===== src/rtl/prescaled_counter.sv =====
// prescaled_counter: up/down counter advanced by a 2^N prescaler tick.
// Count modes are wrap, saturate and bounce. TICK and TC are registered and
// land on the same edge as the count update they belong to.
module prescaled_counter #(
  parameter int WIDTH = 8,
  parameter int N     = 22
) (
  input  logic             CLK,
  input  logic             RST,
  input  logic             EN,
  input  logic             LOAD,
  input  logic [WIDTH-1:0] DIN,
  input  logic             DIR,
  input  logic [1:0]       MODE,
  output logic [WIDTH-1:0] Q,
  output logic             TICK,
  output logic             TC
);

  localparam logic [WIDTH-1:0] MAX = {WIDTH{1'b1}};
  localparam logic [WIDTH-1:0] ONE = WIDTH'(1);

  logic             tick_int;
  logic [WIDTH-1:0] q_q, q_d;
  logic             bd_q, bd_d;
  logic             tick_q, tick_d;
  logic             tc_q, tc_d;

  generate
    if (N == 0) begin : g_no_pre
      // Without a prescaler, every enabled cycle is a tick.
      assign tick_int = EN;
    end else begin : g_pre
      logic [N-1:0] p_q, p_d;

      // Prescaler next value: LOAD restarts it; otherwise it advances while enabled.
      always_comb begin
        p_d = p_q;
        if (LOAD)    p_d = '0;
        else if (EN) p_d = p_q + N'(1);
      end

      // Prescaler register.
      always_ff @(posedge CLK) begin
        if (RST) p_q <= '0;
        else     p_q <= p_d;
      end

      assign tick_int = EN && (p_q == '1);
    end
  endgenerate

  // Count next-state. A LOAD in the same cycle as a tick swallows that tick.
  always_comb begin
    q_d    = q_q;
    bd_d   = bd_q;
    tc_d   = 1'b0;
    tick_d = tick_int && !LOAD;
    if (LOAD) begin
      q_d  = DIN;
      bd_d = DIR;
    end else if (tick_int) begin
      case (MODE)
        2'b01: begin
          if (DIR) begin
            if (q_q != MAX) q_d = q_q + ONE;
            tc_d = (q_q == MAX - ONE);
          end else begin
            if (q_q != '0) q_d = q_q - ONE;
            tc_d = (q_q == ONE);
          end
        end
        2'b10: begin
          if (bd_q) begin
            if (q_q == MAX) begin
              q_d  = MAX - ONE;
              bd_d = 1'b0;
              tc_d = 1'b1;
            end else begin
              q_d = q_q + ONE;
            end
          end else begin
            if (q_q == '0) begin
              q_d  = ONE;
              bd_d = 1'b1;
              tc_d = 1'b1;
            end else begin
              q_d = q_q - ONE;
            end
          end
        end
        default: begin
          if (DIR) begin
            q_d  = q_q + ONE;
            tc_d = (q_q == MAX);
          end else begin
            q_d  = q_q - ONE;
            tc_d = (q_q == '0);
          end
        end
      endcase
    end
  end

  // Count, bounce direction and pulse registers.
  always_ff @(posedge CLK) begin
    if (RST) begin
      q_q    <= '0;
      bd_q   <= 1'b1;
      tick_q <= 1'b0;
      tc_q   <= 1'b0;
    end else begin
      q_q    <= q_d;
      bd_q   <= bd_d;
      tick_q <= tick_d;
      tc_q   <= tc_d;
    end
  end

  assign Q    = q_q;
  assign TICK = tick_q;
  assign TC   = tc_q;

endmodule


===== config.mk =====
export PLATFORM = asap7
export DESIGN_NAME = prescaled_counter
export DESIGN_NICKNAME = d
export VERILOG_FILES = /design/src/rtl/prescaled_counter.sv
export SDC_FILE = /design/constraint.sdc
export NUM_CORES = 1
export LEC_CHECK = 0
export ABC_CLOCK_PERIOD_IN_PS = 1040
export BUFFER_PORTS_ARGS = -buffer_cell BUFx4_ASAP7_75t_R
export CAP_MARGIN = 20
export CORE_MARGIN = 1
export CORE_UTILIZATION = 51
export CORNER = TC
export DETAILED_ROUTE_END_ITERATION = 8
export HOLD_SLACK_MARGIN = 12.0
export PLACE_DENSITY = 0.69
export SLEW_MARGIN = 30
export SYNTH_ARGS = -nofsm -noshare
export SYNTH_HDL_FRONTEND = slang
export SYNTH_SLANG_ARGS = --single-unit
export TNS_END_PERCENT = 30

===== constraint.sdc =====
# times in ps, capacitances in fF
create_clock -name CLK -period 1040 [get_ports CLK]
set_input_delay 208 -clock CLK [delete_from_list [all_inputs] [get_ports CLK]]
set_output_delay 208 -clock CLK [all_outputs]
set_load 1 [all_outputs]

## Yosys cells after proc, flatten, opt, wreduce, memory -nomap -nowiden

Cells that the tools add are included.

- $add $sub $neg: 3
- Equality and inequality tests: 9
- Multiplexer cells: 21
- Bitwise logic cells: 1
- Reductions and logical operators: 11

Operators by type and width:

| kind | number |
|---|---|
| $mux W8 | 9 |
| $add A22 B1 Y22 const B | 1 |
| $eq A22 B22 Y1 const B | 1 |
| $eq A8 B8 Y1 const B | 2 |
| $pmux W8 S2 | 1 |
| $mux W1 | 10 |
| $add A8 B1 Y8 const B | 1 |
| $eq A8 B1 Y1 const B | 1 |
| $logic_not A8 Y1 | 1 |
| $ne A4 B4 Y1 const B | 2 |
| $ne A8 B8 Y1 const B | 1 |
| $reduce_bool A8 Y1 | 1 |
| $sub A8 B1 Y8 const B | 1 |
| $reduce_bool A2 Y1 | 2 |
| $reduce_and A3 Y1 | 1 |
| $reduce_or A3 Y1 | 1 |
| $eq A2 B1 Y1 const B | 1 |
| $eq A2 B2 Y1 const B | 1 |
| $logic_and A1 B1 Y1 | 2 |
| $pmux W1 S2 | 1 |
| $reduce_and A2 Y1 | 1 |
| $reduce_or A2 Y1 | 1 |
| $logic_not A1 Y1 | 1 |
| $not A1 Y1 | 1 |

- Flip-flop bits (word level): 33
- Bits of input ports: 15
- Output and inout bits: 10
- Word-level logic and storage cells: 50

## Logic depth before layout (Yosys ltp)

Gate-level depths: netlist of run 1.

- Depth after elaboration: 6
- Gate-level depth with buffers: 9
- Depth with buffers taken out: 6

## Worst setup path after synthesis of run 1

Ideal clock, no wire load.

- Path type: input-to-reg
- From: in DIR
- To: reg q_q[2] (netlist: Q[2])
- Library setup time: 5.7 ps
- Arrival: 448.4 ps
- Required time: 1034.3 ps
- Setup slack: 585.9 ps
- Stages: 9
- Path buffers: 3
- Cells stage by stage: BUFx2 > INVx1 > BUFx2 > NOR2x1 > AO32x1 > OA21x2 > BUFx6f > AO32x1 > AO21x2

- Word-level cells in the longest chain between the ends: 4
- Elaborated cells between the ends (all ways): 8
- Classes of those cells: eq/ne (2); mux (5); reduce/logical (1)

RTL lines:

| what | line | source |
|---|---|---|
| start, declared | 13 | `input logic DIR,` |
| $mux W8 (on tied branches) | 93, 65 |  |
| $pmux W8 S2 | 63 | `case (MODE)` |
| $mux W8 | 62 | `end else if (tick_int) begin` |
| $mux W8 | 59 | `if (LOAD) begin` |
| end signal, assigned | 113 | `q_q <= q_d;` |
| end, declared | 24 | `logic [WIDTH-1:0] q_q, q_d;` |

Parallel ways exist; a longest one is shown, timed or not. The select of a mux whose other input is x is not followed.
A chain may end at the register's enable or synchronous reset.

## Final worst setup path of run 1

- From: in DIR
- To: reg q_q[3] (netlist: Q[3])

The elaborated chain is that of the path after synthesis.

==> metrics.md, run 1 <==
| Metric | Value |
|---|---|
| # port buffers | 24 |
| Cell Chain, Critical Path | BUFx4 -> INVx1 -> NOR2x1 -> AO32x1 -> OA21x2 -> OR4x2 -> AND3x1 |
| TritonCTS buffer count | 5 |
| Core area | 61.73 sq um |
| Clock sink total | 33 |
| # IOs | 25 |
| Peak VDD IR | 0.4708 mV |
| WL M3 | 262 um |
| Area Overhead vs Synth | 11.47% |
| Final #Nets | 298 |
| H-tree levels | 2 |
| # rows | 29 |
| Tcrit/Tclk final | 0.4081 |
| Crit Path Class | input port to register |
| Vias per inst | 7.143 |
| Synth Register Bits | 33 |
| Synth area leaders | DFFHQNx1 30%, AND3x1 6.8%, NAND2x1 6.5% |
| Die width | 9.955 um |
| Clock-pin transition on the worst setup and hold timing paths | 32 ps |
| RSZ-0062 raised after global routing | no |
| CTS Root Cell | BUFx2 |
| Final slew viol count | 0 |
| Clock skew | 5.098 ps |
| Share of cells above drive strength 1 | 0.3310 |
| CTS max path bufs | 2 |
| Largest net degree at the start of global routing | 21 |
| Status | finished, final reports clean |
| Fin crit period | 424.4 ps |
| Synth warn | 1 |
| Iteration-0 DRC Markers | 32 |
| Dominant cell by count in the synthesized netlist | DFFHQNx1 |
| Area of the multi-input gates | 20.47 sq um |
| Dpl cells | 334 |
| P_leak | 30.70 nW |
| CP Data Required Time | 1088 ps |
| Post-synthesis cell type count | 31 |
| Largest stage delay, worst path | 49 ps |
| Post-synthesis sequential area ratio | 0.2981 |
| Crit path arrival time | 472 ps |
| Slew @ Worst Pin | 136.4 ps |
| Die area | 99.10 sq um |
| Top cell type's share of synthesized area | 0.2981 |
| Mean Syn Cell Area | 0.1204 sq um |
| Register area | 9.623 sq um |
| Initial Util | 0.5229 |
| Post-route ant nets | 0 |
| Dpl ws | 559.2 ps |
| R2r setup slk | 677 ps |
| Routed length per instance | 1.789 um |
| Clock Latency Late Sink | 52 ps |
| Slew margin rel. | 0.5736 |
| Cts repair resizes | 0 |
| WHS | 63.46 ps |
| N_diodes | 0 |
| Post-synth top cells | 33 x DFFHQNx1, 25 x AND3x1, 24 x NAND2x1 |
| Synth Instances | 268 |
| Crit-path slowest cell | OR4x2 |
| Post-synth top flop | DFFHQNx1 |
| Routed via count | 2443 |
| Post-CTS Setup Bufs | 0 |
| First-pass GRT wire length | 988 um |
| Dominant cell type by area after synthesis | DFFHQNx1 |
| M4 wire length | 53 um |
| Final Hold Fails | 0 |
| Die Ht | 9.955 um |
| Worst setup EP type | register |
| Fill cell count | 337 |
| Post-route DRC violation count | 0 |
| Mapped Area | 32.28 sq um |
| Detail Placement HPWL | 459.9 um |
| Util after Layout | 0.5829 |
| WL M2 | 281 um |
| P per Cell Area | 2340 nW/um^2 |
| Buffers and inverters on the worst path | 2 |
| Setup WS post-layout | 615.6 ps |
| Clock tree from TritonCTS | built |
| FMAX | 2356 MHz |
| Setup TNS | 0 ps |
| Hold_buf cts | 0 |
| Cell family with most CP delay | simple AND/OR/NAND/NOR gates |
| WL final | 612 um |
| Setup crit start kind | input port |
| Setup violators final | 0 |
| Total GRT Usage | 0.07708 |
| Hold Crit Class | register to register |
| Max cap viols | 0 |
| Global route total overflow | 0 |
| Iteration count of the initial detailed-routing pass | 3 |
| Syn_nets | 283 |
| Critical-path maximum fanout | 11 |
| Asr flop ratio synth | 0 |
| Via count of the first global-routing pass | 2070 |
| Non-filler cells, final | 342 |
| RD Place Congestion | 0.5431 |
worst min-delay path, stage by stage, from the launching register on:
cell and delay, ps:
DFFHQNx1 57, NAND2x1 10, AND3x1 15
registers in the layout (all words and copies together), names as in the netlist:
name and flops:
Q 8, bd_q 1, TC 1, g_pre.p_q 22
TICK 1
routing by layer:
layer  vias up  track usage  part of all wire
M1         982            -                 -
M2        1303       0.2096              0.46
M3         139       0.1257              0.43
M4          19      0.01985             0.087
M5           0      0.02243             0.025
M6           0            0                 0
M7           -            0                 0
cells by family after synthesis:
logic type,after synthesis,share of synthesized area
AND/OR/NAND/NOR,122,0.3519
AO/OA/AOI/OAI,61,0.2078
buffers and inverters,37,0.06775
flip-flops,33,0.2981
XOR/XNOR,15,0.07453
power breakdown:
part           switching (mW)  total, mW  leakage [nW]  internal (mW)
clock network          0.0127     0.0251         0.921         0.0124
logic                 0.00846     0.0187          22.5         0.0102
registers             0.00225     0.0404          7.29         0.0381
total                  0.0234     0.0842          30.7         0.0607
cell usage in the layout (no fill, tap or decap):
cell type	netlist	layout
OA21x2	14	14
DFFHQNx1	33	33
OR4x1	7	7
AO32x1	5	5
OR5x1	7	7
AO221x1	3	3
AND2x2	12	12
OR2x2	8	8
OAI21x1	9	9
XNOR2x2	10	10
AOI21x1	2	2
AOI211x1	2	2
BUFx10	0	1
OA211x2	7	7
NOR3x1	1	1
OR2x4	1	1
BUFx2	15	5
BUFx4f	0	2
INVx2	2	2
OR4x2	1	1
AOI221x1	1	1
BUFx4	0	24
OR3x1	20	20
AND5x1	1	1
INVx1	19	19
NAND3x1	2	2
NOR2x1	8	8
NAND2x1	24	24
AND4x1	5	5
AO21x1	16	16
AO21x2	2	2
XOR2x2	5	5
AND3x1	25	25
worst paths after layout:
check             depth (start not counted)          from           end
hold reg to reg                           2  g_pre.p_q[7]  g_pre.p_q[7]
setup reg to reg                          6  g_pre.p_q[9]          Q[3]
hold / removal                            2  g_pre.p_q[7]  g_pre.p_q[7]
setup / recovery                          7           DIR          Q[3]
final cells by class:
type	instances	share of cell area
clock buffer	8	0.02229
inverter	21	0.02634
multi-input combinational	198	0.5689
sequential	33	0.2674
tap	58	0.04700
timing repair buffer	24	0.06807
stage by stage:
| stage | area, sq um | power, mW |
|---|---|---|
| after global routing | 35.98 | 0.08642 |
| after CTS | 35.98 | 0.08421 |
| final | 35.98 | 0.08420 |
| after global placement | 35.18 | 0.06073 |
| after detailed placement | 35.18 | 0.06057 |
| after floorplan | 32.28 | 0.05718 |
No activity file was read; power rests on OpenSTA's default activity.
==> run 2: changes to the inputs <==
ABC_CLOCK_PERIOD_IN_PS = 410   (was 1040)
clock period = 410 ps   (was 1040 ps; I/O delays follow)
==> metrics.md, run 2 (synthesized netlist as in run 1, its figures left out) <==
| Metric | Value |
|---|---|
| Setup crit start kind | register (was input port) |
| P per Cell Area | 5993 nW/um^2 (was 2340 nW/um^2) |
| Clock-pin transition on the worst setup and hold timing paths | 34 ps (was 32 ps) |
| Routed via count | 2508 (was 2443) |
| Post-CTS Setup Bufs | 0 (unchanged) |
| M4 wire length | 68 um (was 53 um) |
| Critical-path maximum fanout | 11 (unchanged) |
| Final Hold Fails | 0 (unchanged) |
| Worst setup EP type | register (unchanged) |
| Fill cell count | 334 (was 337) |
| Cts repair resizes | 0 (unchanged) |
| P_leak | 31.32 nW (was 30.70 nW) |
| Core area | 61.73 sq um (unchanged) |
| WL M2 | 270 um (was 281 um) |
| Top Layer Used | M5 (unchanged) |
| Iteration-0 DRC Markers | 64 (was 32) |
| Area Overhead vs Synth | 12.69% (was 11.47%) |
| Hold Crit Class | input port to register (was register to register) |
| Initial Util | 0.5229 (unchanged) |
| Global route total overflow | 0 (unchanged) |
| # rows | 29 (unchanged) |
| TritonCTS buffer count | 5 (unchanged) |
| Area of the multi-input gates | 20.47 sq um (unchanged) |
| Vias per inst | 7.249 (was 7.143) |
| H-tree levels | 2 (unchanged) |
| Fin crit period | 362.0 ps |
| Tcrit/Tclk final | 0.8830 |
| Commonest non-fill, non-tap cell in the layout | DFFHQNx1 (unchanged) |
| CTS Root Cell | BUFx2 (unchanged) |
| Crit-path slowest cell | OR5x1 (was OR4x2) |
| Die area | 99.10 sq um (unchanged) |
| Setup violators final | 0 (unchanged) |
| Setup TNS | 0 ps (unchanged) |
| RD Place Congestion | 0.5489 (was 0.5431) |
| Clock Latency Late Sink | 52 ps (about the same) |
| Clock tree from TritonCTS | built (unchanged) |
| Max reg flops | 22 (unchanged) |
| Die width | 9.955 um (unchanged) |
| Largest stage delay, worst path | 68 ps (was 49 ps) |
| Die Ht | 9.955 um (unchanged) |
| Crit path arrival time | 409 ps (was 472 ps) |
| Detail Placement HPWL | 466.5 um (was 459.9 um) |
| Share of cells above drive strength 1 | 0.3403 (was 0.3310) |
| Clock sink total | 33 (unchanged) |
| CTS max path bufs | 2 (unchanged) |
| Slew @ Worst Pin | 133.4 ps (was 136.4 ps) |
| Cell family with most CP delay | simple AND/OR/NAND/NOR gates (unchanged) |
| Routed length per instance | 1.801 um (was 1.789 um) |
| Cell Chain, Critical Path | OR4x1 -> OR5x1 -> OR5x1 -> OA21x2 -> OR4x2 -> AND3x1 (was BUFx4 -> INVx1 -> NOR2x1 -> AO32x1 -> OA21x2 -> OR4x2 -> AND3x1) |
| Total GRT Usage | 0.07997 (was 0.07708) |
| CP Data Required Time | 457 ps (was 1088 ps) |
| Iteration count of the initial detailed-routing pass | 3 (unchanged) |
| Post-route ant nets | 0 (unchanged) |
| Dpl ws | 55.12 ps (was 559.2 ps) |
| N_diodes | 0 (unchanged) |
| Largest net degree at the start of global routing | 21 (unchanged) |
| WL final | 623 um (was 612 um) |
| Final slew viol count | 0 (unchanged) |
| FMAX | 2762 MHz |
| RSZ-0062 raised after global routing | no (unchanged) |
| Register area | 9.623 sq um (unchanged) |
| Slew margin rel. | 0.5831 (was 0.5736) |
| Buffers and inverters on the worst path | 0 (was 2) |
| CP most frequent cell | OR5x1 |
| # IOs | 25 (unchanged) |
| First-pass GRT wire length | 1014 um (was 988 um) |
| R2r setup slk | 48 ps (was 677 ps) |
| Clock skew | 6.127 ps (was 5.098 ps) |
| Max cap viols | 0 (unchanged) |
| Post-route DRC violation count | 0 (unchanged) |
| Hold_buf cts | 0 (unchanged) |
| Commonest non-fill, non-tap cells in the layout | 33 x DFFHQNx1, 25 x AND3x1, 24 x NAND2x1, 24 x BUFx4, 20 x OR3x1 (unchanged) |
| # port buffers | 24 (unchanged) |
| Crit Path Class | register to register (was input port to register) |
| Peak VDD IR | 1.793 mV (was 0.4708 mV) |
| Largest register by flop count | g_pre.p_q (unchanged) |
| Via count of the first global-routing pass | 2091 (was 2070) |
| WL M3 | 266 um (was 262 um) |
| Final #Nets | 302 (was 298) |
| Status | finished, final reports clean (unchanged) |
| Setup WS post-layout | 47.99 ps (was 615.6 ps) |
[run 2: cell count changes in the layout (fill, tap and decap cells not counted), sizes merged]
cell | before | now
BUF | 32 | 36
[run 2: through the flow]
step           power (mW)  utilization  cell area (sq um)  hold WS [ps]  instances
4_1_cts            0.2182       0.5893              36.38         57.29        346
2_1_floorplan      0.1450            -              32.28         62.90        268
6_report           0.2180       0.5893              36.38         58.53        346
3_5_place_dp       0.1546       0.5756              35.53         65.26        338
5_1_grt            0.2239       0.5893              36.38         54.44        346
3_3_place_gp       0.1548       0.5756              35.53         65.49        338
[run 2: where the power goes]
part | internal (mW) | switching [mW]
Combinational | 0.0268 | 0.0232
Clock | 0.0351 | 0.0319
Sequential | 0.0967 | 0.00428
[run 2: layer usage]
metal,track usage,vias up
M3,0.1248,160
M4,0.02481,18
M1,-,990
M7,0,-
M6,0,0
M5,0.02502,0
M2,0.2186,1340
[run 2: final timing paths]
kind	start	end	depth (start not counted)
worst max-delay path	g_pre.p_q[9]	Q[3]	6
worst min-delay path	DIN[7]	Q[7]	2
worst max register to register	g_pre.p_q[9]	Q[3]	6
worst min register to register	g_pre.p_q[7]	g_pre.p_q[7]	2
[run 2: cell type report]
type / count / share of cell area
Clock buffer: 8 / 0.02325
Inverter: 21 / 0.02605
Multi-Input combinational cell: 198 / 0.5627
Sequential cell: 33 / 0.2645
Tap cell: 58 / 0.04649
Timing Repair Buffer: 28 / 0.07695
[run 2: worst register-to-register path, delay by kind of cell (launching register included)]
kind	cells	stage delay, ps
AND/OR/NAND/NOR	5	248
flip-flops	1	66
AO/OA/AOI/OAI	1	45
==> run 3: changes to the inputs <==
ABC_CLOCK_PERIOD_IN_PS = 360   (was 410)
PLACE_DENSITY = 0.72   (was 0.69)
clock period = 360 ps   (was 410 ps; I/O delays follow)
==> metrics.md, run 3 (synthesized netlist as in run 1, its figures left out) <==
| Metric | Value |
|---|---|
| Status | finished, final reports clean (unchanged) |
| Reg2Reg Depth | 6 (unchanged) |
| Final #Nets | 313 (was 302) |
| Total GRT Usage | 0.08068 (was 0.07997) |
| Core area | 61.73 sq um (unchanged) |
| Clock sink total | 33 (unchanged) |
| Routed length per instance | 1.784 um (was 1.801 um) |
| Top Layer Used | M5 (unchanged) |
| CTS Root Cell | BUFx2 (unchanged) |
| Clock power frac | 0.244 (was 0.307) |
| Routed via count | 2528 (was 2508) |
| Share of cells above drive strength 1 | 0.3624 (was 0.3403) |
| WHS Path Cells | 2 (unchanged) |
| Final Hold Fails | 0 (unchanged) |
| Crit-path slowest cell | DFFHQNx1 (was OR5x1) |
| Overall power | 0.2295 mW (was 0.2180 mW) |
| Largest register by flop count | g_pre.p_q (unchanged) |
| Die Ht | 9.955 um (unchanged) |
| Max cap viols | 0 (unchanged) |
| Tcrit/Tclk final | 0.9721 (was 0.8830) |
| Initial Util | 0.5229 (unchanged) |
| Post-CTS Setup Bufs | 0 (unchanged) |
| WL final | 635 um (was 623 um) |
| Cts repair resizes | 0 (unchanged) |
| WL M3 | 289 um (was 266 um) |
| H-tree levels | 2 (unchanged) |
| Hold Crit Start | DIN[7] (unchanged) |
| Area Overhead vs Synth | 14.77% (was 12.69%) |
| Critical-path maximum fanout | 11 (unchanged) |
| Sequential power share | 0.499 (was 0.463) |
| Global route total overflow | 0 (unchanged) |
| Iteration count of the initial detailed-routing pass | 3 (unchanged) |
| Commonest non-fill, non-tap cell in the layout | DFFHQNx1 (unchanged) |
| CP Data Required Time | 408 ps (was 457 ps) |
| Post-route DRC violation count | 0 (unchanged) |
| Slew @ Worst Pin | 134.1 ps (was 133.4 ps) |
| Largest net degree at the start of global routing | 21 (unchanged) |
| Iteration-0 DRC Markers | 33 (was 64) |
| Setup WS post-layout | 10.05 ps (was 47.99 ps) |
| Hold Crit Class | input port to register (unchanged) |
| FMAX | 2858 MHz (was 2762 MHz) |
| P per Cell Area | 6194 nW/um^2 (was 5993 nW/um^2) |
| Crit path arrival time | 398 ps (was 409 ps) |
| Util after Layout | 0.6001 (was 0.5893) |
| Peak VDD IR | 1.748 mV (was 1.793 mV) |
| CP most frequent cell | OR5x1 (unchanged) |
| R2r setup slk | 10 ps (was 48 ps) |
| Vias per inst | 7.101 (was 7.249) |
| Clock-pin transition on the worst setup and hold timing paths | 30 ps (was 34 ps) |
| CTS max path bufs | 2 (unchanged) |
| Hold_buf cts | 0 (unchanged) |
| First-pass GRT wire length | 1040 um (was 1014 um) |
| Max reg flops | 22 (unchanged) |
| Internal power | 0.1637 mW (was 0.1586 mW) |
| Setup crit start kind | register (unchanged) |
| Die width | 9.955 um (unchanged) |
| Slew margin rel. | 0.5809 (was 0.5831) |
| M4 wire length | 55 um (was 68 um) |
| WL M2 | 276 um (was 270 um) |
| P_leak | 32.82 nW (was 31.32 nW) |
| Post-route ant nets | 0 (unchanged) |
| Setup TNS | 0 ps (unchanged) |
| Detail Placement HPWL | 486.6 um (was 466.5 um) |
| Clock Latency Late Sink | 51 ps (was 52 ps) |
| Crit Path Class | register to register (unchanged) |
| Cell Chain, Critical Path | OR4x1 -> OR5x1 -> OR5x1 -> OA21x2 -> OR4x2 -> AND3x1 (unchanged) |
| R2r endpoint | Q[3] (unchanged) |
| # rows | 29 (unchanged) |
| Final slew viol count | 0 (unchanged) |
| N_diodes | 0 (unchanged) |
| Commonest non-fill, non-tap cells in the layout | 33 x DFFHQNx1, 25 x AND3x1, 24 x NAND2x1, 24 x BUFx4, 20 x OR3x1 (unchanged) |
| Worst setup EP type | register (unchanged) |
| Worst Hold End | Q[7] (unchanged) |
| Net Sw Power | 0.06573 mW (was 0.05936 mW) |
| Clock tree from TritonCTS | built (unchanged) |
| Via count of the first global-routing pass | 2253 (was 2091) |
| Die area | 99.10 sq um (unchanged) |
| Dpl ws | 18.48 ps (was 55.12 ps) |
| RD Place Congestion | 0.5455 (was 0.5489) |
| Largest stage delay, worst path | 64 ps (was 68 ps) |
| Setup violators final | 0 (unchanged) |
| # IOs | 25 (unchanged) |
| Clock skew | 4.334 ps (was 6.127 ps) |
| Net Sw Frac | 0.2864 (was 0.2723) |
| # port buffers | 24 (unchanged) |
| TritonCTS buffer count | 5 (unchanged) |
| RSZ-0062 raised after global routing | no (unchanged) |
| Comb power frac | 0.257 (was 0.229) |
| Reg-to-reg startpoint | g_pre.p_q[10] (was g_pre.p_q[9]) |
| Fin crit period | 350.0 ps (was 362.0 ps) |
==> run 3: cell count changes in the layout (fill, tap and decap cells not counted), sizes merged <==
cell	delta
BUF	+10
==> run 3: power groups by stage <==
stage / Combinational, mW / Clock, mW / Sequential (mW)
after detailed placement: 0.0586 / 0 / 0.119
final: 0.0590 / 0.0560 / 0.115
after CTS: 0.0588 / 0.0563 / 0.114
after global routing: 0.0612 / 0.0595 / 0.115
after floorplan: 0.0488 / 0 / 0.116
after global placement: 0.0584 / 0 / 0.119
==> run 3: through the flow <==
| step | area, sq um | hold WS, ps | cells |
|---|---|---|---|
| floorplan | 32.28 | 62.90 | 268 |
| global route | 37.05 | 50.17 | 356 |
| detailed placement | 36.49 | 65.63 | 349 |
| global placement | 36.49 | 65.85 | 349 |
| finish | 37.05 | 52.54 | 356 |
| CTS | 37.05 | 52.53 | 356 |
==> run 3: area by class of cell <==
type                    count  area, sq um
fillers                   348        24.68
multi-input cells         198        20.47
flip-flops and latches     33        9.623
repair buffers             39        3.762
well taps                  58        1.691
inverters                  21       0.9477
clock buffers               7       0.5540
==> run 3: per-layer routing <==
metal	vias to the layer above	GRT usage
M6	0	0
M3	135	0.1453
M2	1366	0.2051
M7	-	0
M4	16	0.02357
M1	1011	-
M5	0	0.01812
==> run 3: worst max path at each step <==
stage | from | end | cells past startpoint
after global placement | g_pre.p_q[11] | Q[3] | 6
after global routing | g_pre.p_q[10] | Q[3] | 6
after detailed placement | g_pre.p_q[10] | Q[3] | 6
after floorplan | g_pre.p_q[9] | Q[2] | 7
final | g_pre.p_q[10] | Q[3] | 6
after CTS | g_pre.p_q[10] | Q[3] | 6
==> run 3: critical path, delay by kind of cell, from the launching register on <==
kind            cells  cell delay (ps)
flops               1               64
compound gates      1               46
simple gates        5              235
